--- src/rtl/lisa_pc_sequencer_pkg.sv ---
// Shared widths, limits and state encoding for the PC sequencer.
package lisa_pc_sequencer_pkg;

  localparam int unsigned ADDR_W            = 16;
  localparam int unsigned LEN_W             = 8;
  localparam int unsigned TAG_W             = 8;
  localparam int unsigned LISA_MAX_INST_LEN = 16;

  typedef enum logic [2:0] {
    SEQ_IDLE     = 3'd0,
    SEQ_FETCH    = 3'd1,
    SEQ_WAIT_RSP = 3'd2,
    SEQ_ISSUE    = 3'd3,
    SEQ_EXEC     = 3'd4,
    SEQ_HALT     = 3'd5,
    SEQ_FAULT    = 3'd6
  } seq_state_e;

  // A fetched length is illegal when zero or longer than the largest instruction.
  function automatic logic len_illegal(input logic [LEN_W-1:0] len,
                                       input int unsigned max_len);
    return (len == '0) || (32'(len) > max_len);
  endfunction

endpackage

--- src/rtl/lisa_pc_sequencer_if.sv ---
// Fetch, issue and control-flow handshake bundle between sequencer and its neighbours.
interface lisa_pc_sequencer_if;
  import lisa_pc_sequencer_pkg::*;

  logic              fetch_req_valid;
  logic              fetch_req_ready;
  logic [ADDR_W-1:0] fetch_addr;
  logic              fetch_rsp_valid;
  logic [LEN_W-1:0]  fetch_rsp_len;
  logic              fetch_rsp_err;
  logic              inst_valid;
  logic              inst_ready;
  logic [ADDR_W-1:0] inst_pc;
  logic [LEN_W-1:0]  inst_len;
  logic              exec_done;
  logic [ADDR_W-1:0] cf_next_pc;
  logic              cf_pred_tag_we;
  logic [TAG_W-1:0]  cf_pred_tag_next;
  logic              cf_halt;

  modport master (
    output fetch_req_valid, fetch_addr, inst_valid, inst_pc, inst_len,
    input  fetch_req_ready, fetch_rsp_valid, fetch_rsp_len, fetch_rsp_err,
    input  inst_ready, exec_done, cf_next_pc, cf_pred_tag_we, cf_pred_tag_next, cf_halt
  );

  modport slave (
    input  fetch_req_valid, fetch_addr, inst_valid, inst_pc, inst_len,
    output fetch_req_ready, fetch_rsp_valid, fetch_rsp_len, fetch_rsp_err,
    output inst_ready, exec_done, cf_next_pc, cf_pred_tag_we, cf_pred_tag_next, cf_halt
  );

endinterface

--- src/rtl/lisa_sat_counter.sv ---
// Saturating up-counter with synchronous clear; clear wins over increment.
module lisa_sat_counter #(
  parameter int unsigned WIDTH = 32
) (
  input  logic             clk,
  input  logic             rst_n,
  input  logic             clr,
  input  logic             inc,
  output logic [WIDTH-1:0] count
);

  logic [WIDTH-1:0] count_q, count_d;

  // Next count: clear, hold at all-ones, or step by one.
  always_comb begin
    count_d = count_q;
    if (clr) begin
      count_d = '0;
    end else if (inc && (count_q != '1)) begin
      count_d = count_q + WIDTH'(1);
    end
  end

  // Count register.
  always_ff @(posedge clk or negedge rst_n) begin
    if (!rst_n) begin
      count_q <= '0;
    end else begin
      count_q <= count_d;
    end
  end

  assign count = count_q;

endmodule

--- src/rtl/lisa_pc_sequencer.sv ---
// Run/halt controller owning pc, pred_tag and halt state; sequences fetch -> issue -> exec.
module lisa_pc_sequencer
  import lisa_pc_sequencer_pkg::*;
#(
  parameter logic [15:0] RESET_PC     = 16'h0000,
  parameter int unsigned MAX_INST_LEN = LISA_MAX_INST_LEN,
  parameter int unsigned RETIRE_W     = 32
) (
  input  logic                clk,
  input  logic                rst_n,
  input  logic                start,
  input  logic [ADDR_W-1:0]   entry_pc,
  lisa_pc_sequencer_if.master bus,
  output logic [ADDR_W-1:0]   pc,
  output logic [TAG_W-1:0]    pred_tag,
  output logic                busy,
  output logic                halted,
  output logic                fault,
  output logic [RETIRE_W-1:0] retired_count
);

  seq_state_e        state_q, state_d;
  logic [ADDR_W-1:0] pc_q, pc_d;
  logic [TAG_W-1:0]  pred_tag_q, pred_tag_d;
  logic [LEN_W-1:0]  inst_len_q, inst_len_d;
  logic              fetch_req_valid_q, fetch_req_valid_d;
  logic              inst_valid_q, inst_valid_d;
  logic              busy_q, busy_d;
  logic              halted_q, halted_d;
  logic              fault_q, fault_d;
  logic              cnt_clr, cnt_inc;

  // Next state, architectural updates and registered-output decode of the next state.
  always_comb begin
    state_d    = state_q;
    pc_d       = pc_q;
    pred_tag_d = pred_tag_q;
    inst_len_d = inst_len_q;
    cnt_clr    = 1'b0;
    cnt_inc    = 1'b0;

    unique case (state_q)
      SEQ_IDLE, SEQ_HALT, SEQ_FAULT: begin
        if (start) begin
          pc_d       = entry_pc;
          pred_tag_d = '0;
          cnt_clr    = 1'b1;
          state_d    = SEQ_FETCH;
        end
      end
      SEQ_FETCH: begin
        if (bus.fetch_req_ready) begin
          state_d = SEQ_WAIT_RSP;
        end
      end
      SEQ_WAIT_RSP: begin
        if (bus.fetch_rsp_valid) begin
          if (bus.fetch_rsp_err || len_illegal(bus.fetch_rsp_len, MAX_INST_LEN)) begin
            state_d = SEQ_FAULT;
          end else begin
            inst_len_d = bus.fetch_rsp_len;
            state_d    = SEQ_ISSUE;
          end
        end
      end
      SEQ_ISSUE: begin
        if (bus.inst_ready) begin
          state_d = SEQ_EXEC;
        end
      end
      SEQ_EXEC: begin
        if (bus.exec_done) begin
          pc_d    = bus.cf_next_pc;
          cnt_inc = 1'b1;
          if (bus.cf_pred_tag_we) begin
            pred_tag_d = bus.cf_pred_tag_next;
          end
          state_d = bus.cf_halt ? SEQ_HALT : SEQ_FETCH;
        end
      end
      default: state_d = SEQ_IDLE;
    endcase

    fetch_req_valid_d = (state_d == SEQ_FETCH);
    inst_valid_d      = (state_d == SEQ_ISSUE);
    halted_d          = (state_d == SEQ_HALT);
    fault_d           = (state_d == SEQ_FAULT);
    busy_d            = !(state_d inside {SEQ_IDLE, SEQ_HALT, SEQ_FAULT});
  end

  // State and output registers; reset abandons any in-flight handshake.
  always_ff @(posedge clk or negedge rst_n) begin
    if (!rst_n) begin
      state_q           <= SEQ_IDLE;
      pc_q              <= RESET_PC;
      pred_tag_q        <= '0;
      inst_len_q        <= '0;
      fetch_req_valid_q <= 1'b0;
      inst_valid_q      <= 1'b0;
      busy_q            <= 1'b0;
      halted_q          <= 1'b0;
      fault_q           <= 1'b0;
    end else begin
      state_q           <= state_d;
      pc_q              <= pc_d;
      pred_tag_q        <= pred_tag_d;
      inst_len_q        <= inst_len_d;
      fetch_req_valid_q <= fetch_req_valid_d;
      inst_valid_q      <= inst_valid_d;
      busy_q            <= busy_d;
      halted_q          <= halted_d;
      fault_q           <= fault_d;
    end
  end

  // Retired-instruction counter.
  lisa_sat_counter #(.WIDTH(RETIRE_W)) u_retire_cnt (
    .clk   (clk),
    .rst_n (rst_n),
    .clr   (cnt_clr),
    .inc   (cnt_inc),
    .count (retired_count)
  );

  assign bus.fetch_req_valid = fetch_req_valid_q;
  assign bus.fetch_addr      = pc_q;
  assign bus.inst_valid      = inst_valid_q;
  assign bus.inst_pc         = pc_q;
  assign bus.inst_len        = inst_len_q;
  assign pc                  = pc_q;
  assign pred_tag            = pred_tag_q;
  assign busy                = busy_q;
  assign halted              = halted_q;
  assign fault               = fault_q;

endmodule

--- src/flat_wrapper.sv ---
// flat-port wrapper written by rule: the top's interface ports become plain ports
module lisa_pc_sequencer_flat import lisa_pc_sequencer_pkg::*;
#(
  parameter logic [15:0] RESET_PC     = 16'h0000,
  parameter int unsigned MAX_INST_LEN = LISA_MAX_INST_LEN,
  parameter int unsigned RETIRE_W     = 32
)
  (clk, rst_n, start, entry_pc, pc, pred_tag, busy, halted, fault, retired_count, bus_fetch_req_valid, bus_fetch_addr, bus_inst_valid, bus_inst_pc, bus_inst_len, bus_fetch_req_ready, bus_fetch_rsp_valid, bus_fetch_rsp_len, bus_fetch_rsp_err, bus_inst_ready, bus_exec_done, bus_cf_next_pc, bus_cf_pred_tag_we, bus_cf_pred_tag_next, bus_cf_halt);
  lisa_pc_sequencer_if bus_i ();
  input  logic clk;
  input  logic rst_n;
  input  logic start;
  input  logic [ADDR_W-1:0] entry_pc;
  output logic [ADDR_W-1:0] pc;
  output logic [TAG_W-1:0] pred_tag;
  output logic busy;
  output logic halted;
  output logic fault;
  output logic [RETIRE_W-1:0] retired_count;
  output wire logic [$bits(bus_i.fetch_req_valid)-1:0] bus_fetch_req_valid;
  output wire logic [$bits(bus_i.fetch_addr)-1:0] bus_fetch_addr;
  output wire logic [$bits(bus_i.inst_valid)-1:0] bus_inst_valid;
  output wire logic [$bits(bus_i.inst_pc)-1:0] bus_inst_pc;
  output wire logic [$bits(bus_i.inst_len)-1:0] bus_inst_len;
  input wire logic [$bits(bus_i.fetch_req_ready)-1:0] bus_fetch_req_ready;
  input wire logic [$bits(bus_i.fetch_rsp_valid)-1:0] bus_fetch_rsp_valid;
  input wire logic [$bits(bus_i.fetch_rsp_len)-1:0] bus_fetch_rsp_len;
  input wire logic [$bits(bus_i.fetch_rsp_err)-1:0] bus_fetch_rsp_err;
  input wire logic [$bits(bus_i.inst_ready)-1:0] bus_inst_ready;
  input wire logic [$bits(bus_i.exec_done)-1:0] bus_exec_done;
  input wire logic [$bits(bus_i.cf_next_pc)-1:0] bus_cf_next_pc;
  input wire logic [$bits(bus_i.cf_pred_tag_we)-1:0] bus_cf_pred_tag_we;
  input wire logic [$bits(bus_i.cf_pred_tag_next)-1:0] bus_cf_pred_tag_next;
  input wire logic [$bits(bus_i.cf_halt)-1:0] bus_cf_halt;
  assign bus_fetch_req_valid = bus_i.fetch_req_valid;
  assign bus_fetch_addr = bus_i.fetch_addr;
  assign bus_inst_valid = bus_i.inst_valid;
  assign bus_inst_pc = bus_i.inst_pc;
  assign bus_inst_len = bus_i.inst_len;
  assign bus_i.fetch_req_ready = bus_fetch_req_ready;
  assign bus_i.fetch_rsp_valid = bus_fetch_rsp_valid;
  assign bus_i.fetch_rsp_len = bus_fetch_rsp_len;
  assign bus_i.fetch_rsp_err = bus_fetch_rsp_err;
  assign bus_i.inst_ready = bus_inst_ready;
  assign bus_i.exec_done = bus_exec_done;
  assign bus_i.cf_next_pc = bus_cf_next_pc;
  assign bus_i.cf_pred_tag_we = bus_cf_pred_tag_we;
  assign bus_i.cf_pred_tag_next = bus_cf_pred_tag_next;
  assign bus_i.cf_halt = bus_cf_halt;
  lisa_pc_sequencer #(.RESET_PC(RESET_PC), .MAX_INST_LEN(MAX_INST_LEN), .RETIRE_W(RETIRE_W)) u_core (.clk(clk), .rst_n(rst_n), .start(start), .entry_pc(entry_pc), .bus(bus_i), .pc(pc), .pred_tag(pred_tag), .busy(busy), .halted(halted), .fault(fault), .retired_count(retired_count));
endmodule
--- config.mk ---
export PLATFORM = asap7
export DESIGN_NAME = lisa_pc_sequencer_flat
export DESIGN_NICKNAME = d
export VERILOG_FILES = /design/src/rtl/lisa_pc_sequencer_pkg.sv /design/src/rtl/lisa_pc_sequencer_if.sv /design/src/rtl/lisa_sat_counter.sv /design/src/rtl/lisa_pc_sequencer.sv /design/src/flat_wrapper.sv
export SDC_FILE = /design/constraint.sdc
export NUM_CORES = 1
export LEC_CHECK = 0
export BUFFER_PORTS_ARGS = -buffer_cell BUFx2_ASAP7_75t_R
export CAP_MARGIN = 20
export CELL_PAD_IN_SITES_DETAIL_PLACEMENT = 1
export CELL_PAD_IN_SITES_GLOBAL_PLACEMENT = 2
export CORE_MARGIN = 1
export CORE_UTILIZATION = 33
export CORNER = WC
export DETAILED_ROUTE_END_ITERATION = 8
export PLACE_DENSITY_LB_ADDON = 0.1
export SETUP_SLACK_MARGIN = 40.0
export SYNTH_ARGS = -nofsm -noshare
export SYNTH_HDL_FRONTEND = slang
export SYNTH_SLANG_ARGS = --single-unit
--- constraint.sdc ---
# times in ps, capacitances in fF
create_clock -name clk -period 550 [get_ports clk]
set_input_delay 55 -clock clk [delete_from_list [all_inputs] [get_ports clk]]
set_output_delay 55 -clock clk [all_outputs]
set_load 1 [all_outputs]
==> Yosys cells after proc, flatten, opt, wreduce, memory -nomap -nowiden <==
Cells that the tools add are included.
{ "word_totals": {"out_inout_bits": 101, "regBits": 72} }
{ "op_classes": {"eq_ne": 14, "add_sub_neg": 1, "n_reduce_logical": 14, "bitwise_logic": 1, "magnitude_cmp": 1, "n_mux": 21} }
{ "op_table": {"columns": ["cell", "count"], "rows": [
  ["$mux W32", 2],
  ["$add A32 B1 Y32 const B", 1],
  ["$mux W16", 2],
  ["$ne A32 B32 Y1 const B", 1],
  ["$pmux W16 S2", 1],
  ["$mux W8", 3],
  ["$mux W3", 7],
  ["$pmux W8 S2", 1],
  ["$eq A3 B3 Y1 const B", 5],
  ["$pmux W3 S5", 1],
  ["$eq A3 B2 Y1 const B", 3],
  ["$gt A8 B5 Y1 const B", 1],
  ["$logic_not A8 Y1", 1],
  ["$eq A3 B1 Y1 const B", 2],
  ["$logic_not A3 Y1", 2],
  ["$ne A2 B2 Y1 const B", 3],
  ["$reduce_and A3 Y1", 2],
  ["$mux W1", 4],
  ["$reduce_and A4 Y1", 1],
  ["$reduce_bool A2 Y1", 2],
  ["$reduce_bool A3 Y1", 1],
  ["$reduce_or A3 Y1", 1],
  ["$logic_or A1 B1 Y1", 2],
  ["$logic_and A1 B1 Y1", 1],
  ["2 further kinds", 2]
]} }

==> Depth between registers and ports, before layout <==
Gate-level depths: netlist (run 1).
{ "logic_depth": {"depth_word": 9, "depth_mapped": 8} }

==> Cells and area by module <==
A second synthesis (run 1) with hierarchy kept.
{ "hier_totals": {"hier_cells": 492, "area_unflattened_um2": 64.546} }
{ "modules_own_cells": {"columns": ["module", "n_inst", "area_per_inst_um2", "seq_area_each_um2", "cells_per_inst"], "rows": [
  ["lisa_pc_sequencer", 1, 34.380, 15.163, 269],
  ["lisa_sat_counter", 1, 30.166, 12.131, 223]
]} }

==> Least setup slack after synthesis (run 1) <==
Ideal clock, no wire load.
{ "synth_path": {"path_kind": "register to register", "start": "register u_core.u_retire_cnt.count_q[8], in the netlist u_core.u_retire_cnt.count[8]", "end": "register u_core.u_retire_cnt.count_q[21], in the netlist u_core.u_retire_cnt.count[21]", "period_less_slack_ps": 512.3, "slack_ps": 37.7, "arrival_ps": 479.9, "setup_ps": 32.4, "path_stages_with_launch": 9, "cell_sequence": "DFFASRHQNx1 OR5x1 BUFx3 OR4x1 OA31x2 BUFx6f NAND3x1 OA211x2 BUFx6f"} }
{ "synth_via": {"elab_chain_cells": 3, "elab_cells_between_ends": 6} }
{ "synth_lines": {"columns": ["item", "line", "text"], "rows": [
  ["start: declaration", "lisa_sat_counter.sv:12", "logic [WIDTH-1:0] count_q, count_d;"],
  ["start signal: assignment", "lisa_sat_counter.sv:29", "count_q <= count_d;"],
  ["$add A32 B1 Y32 or $ne A32 B32 Y1 (tied branches)", "lisa_sat_counter.sv:20, lisa_sat_counter.sv:19", null],
  ["$mux W32 or $logic_and A1 B1 Y1 (tied branches)", "lisa_sat_counter.sv:19", "end else if (inc && (count_q != '1)) begin"],
  ["$mux W32 or $reduce_bool A2 Y1 (tied branches)", null, null]
]} }
Parallel ways exist; a longest one is shown, timed or not. The select of a mux whose other input is x is not followed.
A chain may end at the register's enable or synchronous reset.

==> Final worst setup path (run 1) <==
{ "layout_path": {"start": "register u_core.u_retire_cnt.count_q[2], in the netlist u_core.u_retire_cnt.count[2]", "end": "register u_core.u_retire_cnt.count_q[21], in the netlist u_core.u_retire_cnt.count[21]"} }
The elaborated chain is that of the path after synthesis.

==> metrics.txt, run 1 <==
# clock sinks 72; DR iter-0 viols 90; outcome completed; max cap viols 0; complex-gate fraction of the synthesized area 21.0%; startpoint types flop; Initial Util 33.9%; FF-to-FF End u_core.u_retire_cnt.count[21]; hold path startpoint bus_cf_pred_tag_next[3]; RSZ-0062 raised after global routing false; maximum number of pins on one net before global-route repair 42; row count 50; grt ovf 0; #FFs+latches synth 72; post-synthesis instance area 63.0 µm²; Max Slew Vio Count 0; ordered cell list for the critical path OR5x1 > OR4x1 > OA31x2 > BUFx6f > NAND3x1 > OA211x2; Hold Fails Final Rpt 0; worst-case reg-to-reg path depth 6; Crit path required time 614 ps; largest family of logic cells by synthesized area simple AND/OR/NAND/NOR gates; Sum Neg Setup Slack 0 ps; Simple-Gate Fraction of Synth Area 21.7%; CTS tree done; share of cells above drive strength 1 41.0%; DRT Wirelength 1.64 mm; Unique masters post-synth 34; Seq/Total Area, Yosys 43.3%; global-route wire length before repair 2.52 mm; worst skew pair latency 91 ps; min cycle time layout 495 ps; cell family with most CP delay simple AND/OR/NAND/NOR gates; I/O pin count 159; PortBufs 158; # DRC 0; vias per cell 6.43; Antenna Nets Post-Route 0; synthesized instance count 467; CTS Root Cell BUFx4; worst relative slew slack 35.4%; Tightest Hold Check Type input port to flop; Clock transition at path regs 33 ps; area leader, netlist DFFASRHQNx1; Worst Path Buf+Inv 1; die width 15.8 µm; Fill cells 1282; final period utilization 89.9%; Ys Warns 1; core area 186 µm²; ant diodes 0; average size of a mapped cell 0.135 µm²; Critical Path AT 559 ps; worst vdd ir 1760 µV; Least-Margin Pin Slew 207 ps; R2R Setup Slk 55 ps; Leak 830 nW; cts bufs inserted 9; clock skew 5.93 ps; Yosys top cell area share 43.3%; via count 5046; Finished Core Util 43.1%; Max Freq 2020 MHz; Final WS setup 55.4 ps; Crit. End Element flop; area share of fa/ha/maj cells after synthesis 0%; gr usage total 7.93%; XOR/XNOR share of the synthesized area 1.02%; Max FO, Critical Path 12; WS Path Type flop to flop; Final GP Congestion 0.537; Die Ht 15.8 µm; iteration count of the initial detailed-routing pass 4; Area growth, synth to finish 27.0%; CTS H-Tree Depth 3; NumNets Final 738; endpoints failing setup 0; Max clock buf depth 2; most common cell after layout, fill and taps aside BUFx2; Hold EP u_core.pred_tag[3]; Worst path slowest cell DFFASRHQNx1; pwr dens 6090 mW/mm²; Crit Reg-Reg Startpoint u_core.u_retire_cnt.count[2]; CP max stage delay 107 ps; vias in the first global route 5030; pre-CTS setup slack 31.6 ps; Hold Crit Depth 3; WL/cell 2.09 µm; hold slack 9.33 ps; Area contributors post-synth DFFASRHQNx1 43%, OA21x2 6.6%, BUFx2 5.9%; most frequent cells in the layout 185 x BUFx2, 78 x INVx1, 72 x DFFASRHQNx1, 72 x TIEHIx1, 41 x OA21x2; DIE AREA 250 µm²; dpl hpwl 1.28 mm
-- routing by layer --
layer,wire length [µm],global-route usage (%)
M2,651,17.9
M3,757,15.5
M4,152,2.50
M5,79,2.94
M6,0,0
M7,0,0
-- metrics by stage --
| step | instances | cell area [µm²] | power, mW |
|---|---|---|---|
| floorplan | 538 | 66.1 | 0.351 |
| CTS | 780 | 79.7 | 0.492 |
| finish | 785 | 80.0 | 0.488 |
| detailed placement | 762 | 77.8 | 0.412 |
| global placement | 762 | 77.8 | 0.410 |
| global route | 785 | 80.0 | 0.511 |
-- synthesized netlist by cell type, drive strengths merged --
library cell / n
AND2: 12
AND3: 39
AND4: 5
AND5: 3
AO21: 36
AO221: 17
AO31: 4
AO32: 1
AOI21: 10
AOI211: 1
BUF: 58
DFFASRHQN: 72
INV: 78
NAND2: 18
NAND3: 5
NOR2: 13
NOR3: 10
OA21: 41
OA211: 2
OA221: 1
OA31: 2
OAI21: 1
OR2: 8
OR3: 13
OR4: 10
OR5: 2
TIEHI: 1
XNOR2: 2
XOR2: 2
-- registers in the layout, indices dropped and copies added (netlist names) --
signal and flops:
u_core.busy 1, u_core.fault 1, u_core.state_q 3, u_core.bus.fetch_req_valid 1, u_core.bus.fetch_addr 16, u_core.u_retire_cnt.count 32
u_core.pred_tag 8, u_core.bus.inst_len 8, u_core.bus.inst_valid 1, u_core.halted 1
-- what timing repair did --
| action | in CTS | in global routing |
|---|---|---|
| gates resized for setup | 1 | 1 |
| setup buffers | 0 | 5 |
| hold buffers | 2 | 0 |
| pin swaps | 0 | 1 |
| endpoints found under the setup margin | 5 | 24 |
| endpoints found under the hold margin | 41 | 0 |
-- worst min-delay path: cells and delay by family --
kind	cells	cell delay (ps)
AO/OA/AOI/OAI	1	26
buffers and inverters	1	23
AND/OR/NAND/NOR	1	21
-- area by class of cell --
cell class,instances,area [µm²],area share [%]
multi-input cells,258,27.5,34.4
clock inverters,2,0.146,0.182
repair buffers,189,14.1,17.6
inverters,78,3.41,4.26
well taps,100,2.92,3.64
tie cells,72,3.15,3.94
flip-flops and latches,72,27.3,34.1
clock buffers,14,1.52,1.89
-- worst max path at each step --
stage	start	end	slack [ps]	depth (start not counted)
after detailed placement	u_core.u_retire_cnt.count[2]	u_core.u_retire_cnt.count[22]	32	6
after floorplan	u_core.u_retire_cnt.count[8]	u_core.u_retire_cnt.count[21]	41	8
after global placement	u_core.u_retire_cnt.count[21]	u_core.u_retire_cnt.count[22]	38	6
after CTS	u_core.u_retire_cnt.count[2]	u_core.u_retire_cnt.count[22]	45	6
after global routing	u_core.u_retire_cnt.count[10]	u_core.u_retire_cnt.count[7]	39	6
final	u_core.u_retire_cnt.count[2]	u_core.u_retire_cnt.count[21]	55	6
-- kinds of logic after synthesis --
group                  after synthesis
other                                1
XOR/XNOR                             4
AO/OA/AOI/OAI                      116
flip-flops                          72
buffers and inverters              136
AND/OR/NAND/NOR                    138
-- report_power, final --
group / leakage (nW) / internal (mW) / switching (mW)
sequential: 147 / 0.136 / 0.00958
combinational: 655 / 0.125 / 0.136
clock: 27.3 / 0.0390 / 0.0407
total: 830 / 0.300 / 0.187
(Power assumes the default switching activity.)
==> run 2, diff against run 1 <==
- ABC_AREA: not set -> 1
- CORE_UTILIZATION: 33 -> 32
==> metrics.txt, run 2 <==
I/O pin count 159 (unchanged); vias in the first global route 5064 (+0.68%); final period utilization 88.6% (-1.3 points); average size of a mapped cell 0.126 µm² (-6.9%); Flop pwr share 30.6% (+0.8 points); synthesized instance count 517 (+11%); #FFs+latches synth 72 (unchanged); Max clock buf depth 2 (unchanged); vias per cell 5.89 (-8.3%); hold slack 7.71 ps (-1.62 ps); DR iter-0 viols 93 (+3.3%); pre-CTS setup slack 17.5 ps (-14.1 ps); grt ovf 0 (unchanged); CP max stage delay 108 ps (+2 ps); Async SR Flop Fraction 100% (unchanged); share of cells above drive strength 1 35.8% (-5.2 points); WL/cell 1.87 µm (-11%); startpoint types flop; row count 52 (+4.0%); iteration count of the initial detailed-routing pass 3 (-1); P_int 0.295 mW (-1.6%); top_reg_cell synth DFFASRHQNx1; worst relative slew slack 36.8% (+1.4 points); Sum Neg Setup Slack 0 ps (unchanged); dpl hpwl 1.23 mm (-4.1%); max reg flops 32 (unchanged); core area 199 µm² (+7.3%); placed standard-cell area 79.9 µm² (+2.6%); Fill cells 1385 (+8.0%); top cells by count, synth 85 x INVx1, 72 x DFFASRHQNx1, 61 x AO21x1, 58 x NOR2x1, 41 x BUFx2; CTS H-Tree Depth 3 (unchanged); max cap viols 0 (unchanged); # DRC 0 (unchanged); Area growth, synth to finish 27.4%; Least-Margin Pin Slew 202 ps (-4.40 ps); Clock transition at path regs 36 ps (+3 ps); PortBufs 158 (unchanged); Hold Fails Final Rpt 0 (unchanged); Unique masters post-synth 34 (unchanged); CTS Root Cell BUFx4; Crit path required time 612 ps (-2 ps); Max FO, Critical Path 24 (+12); Yosys top cell area share 42.0% (-1.3 points); area leader, netlist DFFASRHQNx1; Ys Warns 1 (unchanged); WS Path Type flop to flop; Die Ht 16.2 µm (+2.7%); CTS tree done; outcome completed; Worst path slowest cell DFFASRHQNx1; Antenna Nets Post-Route 0 (unchanged); most common cell in the netlist INVx1; Initial Util 32.6% (-1.3 points); Switch Pwr 0.193 mW (+3.5%); Max Slew Vio Count 0 (unchanged); Final WS setup 62.7 ps (+7.38 ps); endpoints failing setup 0 (unchanged); ant diodes 0 (unchanged); Cells after DPL 816 (+7.1%); DRT Wirelength 1.58 mm (-3.9%); Crit Reg-Reg Startpoint u_core.state_q[2]; cts bufs inserted 9 (unchanged); most frequent cells in the layout 178 x BUFx2, 85 x INVx1, 72 x DFFASRHQNx1, 72 x TIEHIx1, 60 x AO21x1; gr usage total 7.38% (-0.55 points); CP Launch Point u_core.state_q[2]; Design Area, Final 82.7 µm² (+3.4%); worst skew pair latency 92 ps (about the same); post-synthesis instance area 64.9 µm² (+3.0%); min cycle time layout 487 ps (-7.38 ps); via count 4973 (-1.4%); most common cell after layout, fill and taps aside BUFx2; RSZ-0062 raised after global routing true; Seq/Total Area, Yosys 42.0% (-1.3 points); maximum number of pins on one net before global-route repair 40 (-4.8%); die width 16.2 µm (+2.7%); Tightest Hold Check Type input port to asynchronous set/reset pin; global-route wire length before repair 2.49 mm (-1.2%); Clk pwr share 18.0% (+1.6 points); Critical Path AT 550 ps (-9 ps); Crit. End Element flop; DIE AREA 264 µm² (+5.4%); NumNets Final 793 (+7.5%); non-filler cells, final 844 (+7.5%); Final GP Congestion 0.529 (-1.6%); pwr dens 5910 mW/mm² (-2.9%); switching share of power 39.5% (+1.2 points); worst vdd ir 1460 µV (-17%); Max Freq 2050 MHz (+1.5%); combinational share of power 51.4% (-2.4 points); Leak 893 nW (+7.5%); ordered cell list for the critical path INVx3 > AND3x4 > INVx4 > NAND3x2 > BUFx5 > NAND2x2 > NAND2x1 > OAI21x1 > AOI21x1; Area contributors post-synth DFFASRHQNx1 42%, AO21x1 8.2%, NOR2x1 7.8%; clock skew 5.94 ps (+0.00174 ps); # clock sinks 72 (unchanged)
-- run 2: cell types whose count changed after synthesis, sizes merged, moves of 17 or more --
cell / before / now
NOR2: 13 / 63
AO21: 36 / 63
AO221: 17 / 0
OA21: 41 / 7
AND2: 12 / 34
NAND2: 18 / 44
-- run 2: kinds of logic after synthesis --
logic type | after synthesis | synth area share, %
flip-flops | 72 | 42.0
AO/OA/AOI/OAI | 98 | 15.2
adder cells (fa/ha/maj) | 1 | 0.202
buffers and inverters | 140 | 12.4
AND/OR/NAND/NOR | 205 | 30.1
other | 1 | 0.0674
-- run 2: stage by stage --
stage          power [mW]  util, %
2_1_floorplan       0.348        -
3_3_place_gp        0.402     40.1
3_5_place_dp        0.405     40.1
4_1_cts             0.495     41.3
5_1_grt             0.514     41.5
6_report            0.489     41.5
-- run 2: worst paths after layout --
path	to	slack [ps]	cells past startpoint
max reg2reg	u_core.u_retire_cnt.count[29]	63	9
min reg2reg	u_core.bus.inst_len[5]	89	1
max in group asynchronous	u_core.u_retire_cnt.count[12]	379	3
min in group clk	u_core.pred_tag[2]	14	3
max	u_core.u_retire_cnt.count[29]	63	9
min	u_core.u_retire_cnt.count[28]	8	2
-- run 2: what timing repair did --
item / CTS / global route
setup buffers: 1 / 5
hold buffers: 6 / 0
endpoints found under the setup margin: 14 / 21
gates resized for setup: 2 / 4
hold endpoints to repair: 43 / 0
pin swaps: 0 / 1
-- run 2: per-layer routing --
metal	vias up	global-route usage, %	routed length, µm
M7	-	0	0
M6	0	0	0
M5	0	3.15	102
M4	102	2.44	99
M3	234	14.4	728
M2	2688	16.3	647
M1	1949	-	-
-- run 2: worst max-delay path, delay by kind of cell, from the launching register on --
family                 cells  cell delay (ps)
DFF                        1              108
and+or+nand+nor            4              174
buffers and inverters      3              126
AOI/OAI and AO/OA          2               44
-- run 2: power by group through the flow --
stage	registers (mW)	clock network [mW]	logic, mW
2_1_floorplan	0.154	0	0.195
3_3_place_gp	0.154	0	0.249
5_1_grt	0.151	0.0945	0.268
3_5_place_dp	0.154	0	0.251
4_1_cts	0.150	0.0910	0.254
6_report	0.150	0.0883	0.251
-- run 2: area by class of cell --
type                    count  area, µm²  share of cell area (%)
well taps                 104       3.03                    3.67
tie cells                  72       3.15                    3.81
clock inverters             3      0.262                   0.317
inverters                  93       4.27                    5.16
repair buffers            183       13.6                    16.4
clock buffers              13       1.57                    1.90
flip-flops and latches     72       27.3                    33.0
multi-input cells         304       29.6                    35.7
==> run 3, diff against run 2 <==
- CORE_UTILIZATION: 32 -> 29
- clock period: 550 -> 440 ps (I/O delays scaled with it)
==> metrics.txt, run 3 (synthesis results as in run 2) <==
worst vdd ir 2040 µV (+40%); cts bufs inserted 9 (unchanged); gr usage total 7.39% (+0.0080 points); non-filler cells, final 947 (+12%); I/O pin count 159 (unchanged); CTS H-Tree Depth 3 (unchanged); ant diodes 0 (unchanged); routed length on M4 123 µm (+24%); maximum number of pins on one net before global-route repair 25 (-38%); # clock sinks 72 (unchanged); Leak 1110 nW (+25%); WL/cell 1.86 µm (-0.20%); outcome completed; PortBufs 158 (unchanged); Cells after DPL 865 (+6.0%); Clock transition at path regs 37 ps (about the same); Critical Path AT 496 ps (-54 ps); vias per cell 5.75 (-2.5%); iteration count of the initial detailed-routing pass 3 (unchanged); most frequent cells in the layout 246 x BUFx2, 82 x INVx1, 72 x DFFASRHQNx1, 72 x TIEHIx1, 60 x AO21x1; M3 wire length 841 µm (+16%); Crit. End Element flop; # DRC 0 (unchanged); Final GP Congestion 0.555 (+4.9%); startpoint types flop; pwr dens 7190 mW/mm² (+22%); max reg flops 32 (unchanged); Crit path required time 505 ps (-107 ps); worst skew pair latency 93 ps (about the same); NumNets Final 890 (+12%); min cycle time layout 430 ps (-57.0 ps); endpoints failing setup 0 (unchanged); clock skew 6.88 ps (+0.947 ps); RSZ-0062 raised after global routing true; pre-CTS setup slack 2.65 ps (-14.9 ps); max cap viols 0 (unchanged); total power draw 0.670 mW (+37%); Final WS setup 9.76 ps (-53.0 ps); DIE AREA 288 µm² (+9.0%); Hold Fails Final Rpt 0 (unchanged); Design Area, Final 93.1 µm² (+13%); die width 17.0 µm (+4.4%); CTS Root Cell BUFx4; Max Freq 2320 MHz (+13%); worst relative slew slack 57.0% (+20 points); Least-Margin Pin Slew 138 ps (-64.8 ps); dpl hpwl 1.33 mm (+8.5%); DRT Wirelength 1.77 mm (+12%); row count 55 (+5.8%); global-route wire length before repair 2.70 mm (+8.5%); Tightest Hold Check Type input port to flop; Antenna Nets Post-Route 0 (unchanged); CP Launch Point u_core.state_q[2]; via count 5443 (+9.5%); grt ovf 0 (unchanged); DR iter-0 viols 77 (-17%); WS Path Type flop to flop; Area growth, synth to finish 43.4%; Max Slew Vio Count 0 (unchanged); core area 221 µm² (+11%); share of cells above drive strength 1 46.1% (+10 points); final period utilization 97.8% (+9.2 points); most common cell after layout, fill and taps aside BUFx2; M2 WL 695 µm (+7.4%); Initial Util 29.3% (-3.2 points); CTS tree done; Max FO, Critical Path 6 (-75%); DR top layer M5; placed standard-cell area 83.6 µm² (+4.7%); vias in the first global route 5547 (+9.5%); Max clock buf depth 2 (unchanged); Crit Reg-Reg Startpoint u_core.state_q[2]; hold path startpoint entry_pc[4]; Die Ht 17.0 µm (+4.4%)
[run 3: changes by cell type in the layout (fill, tap and decap cells not counted), moves of 2 or more]
cell     previous run  this run
BUFx2             178       246
NOR2x1             58        51
INVx1              85        82
NOR2x2              5        12
AND2x2             33        31
AND2x4              1         3
BUFx12f             0         2
BUFx3               2        17
NAND2x1            40        28
BUFx6f              2        14
NAND2x2             4        16
INVx4               2         4
[run 3: report_power, final]
part           total [mW]  leakage (nW)  internal (mW)  switching, mW
Sequential          0.188           151          0.169         0.0185
Combinational       0.370           929          0.184          0.185
Clock               0.112          32.4         0.0554         0.0567
Total               0.670          1110          0.408          0.260
[run 3: critical path, stage by stage, from the launching register on]
cell and delay, ps:
DFFASRHQNx1 110, INVx3 22, AND3x4 48, AND2x4 35, OAI21x1 31, INVx2 39
BUFx6f 44, NAND2x2 19, NAND2x1 17, AND3x1 37
[run 3: worst paths after layout]
kind,to,slack (ps),cells after the start
max,u_core.u_retire_cnt.count[17],10,9
min,u_core.bus.fetch_addr[4],6,3
max reg2reg,u_core.u_retire_cnt.count[17],10,9
min reg2reg,u_core.bus.inst_len[6],85,1
max in group asynchronous,u_core.u_retire_cnt.count[17],286,5
min in group asynchronous,u_core.u_retire_cnt.count[22],24,4
[run 3: area by class of cell]
| type | instances | area [µm²] |
|---|---|---|
| Tap cell | 110 | 3.21 |
| Clock inverter | 3 | 0.248 |
| Clock buffer | 13 | 1.60 |
| Timing Repair Buffer | 280 | 22.1 |
| Inverter | 93 | 4.43 |
| Multi-Input combinational cell | 304 | 31.0 |
| Fill cell | 1517 | 128 |
| Tie cell | 72 | 3.15 |
| Sequential cell | 72 | 27.3 |
[run 3: metrics by stage]
step / hold WS (ps) / TNS (ps) / util (%)
after detailed placement: 79.2 / 0 / 37.8
after global routing: 0.234 / -42.3 / 42.1
after global placement: 79.5 / 0 / 37.8
final: 5.99 / 0 / 42.1
after CTS: 0.255 / 0 / 40.3
after floorplan: 15.8 / -50.1 / -
[run 3: what timing repair did]
action	in CTS	in global routing
cloned	2	4
setup buffers	13	16
hold buffers	17	14
hold endpoints to repair	48	14
gates resized for setup	36	34
pin swaps	16	26
setup endpoints to repair	63	66
[run 3: metal layers]
metal  vias to the layer above  track usage, %
M1                        2140               -
M2                        2946            15.9
M3                         247            14.7
M4                         110            2.91
M5                           0            2.72
M6                           0               0
M7                           -               0
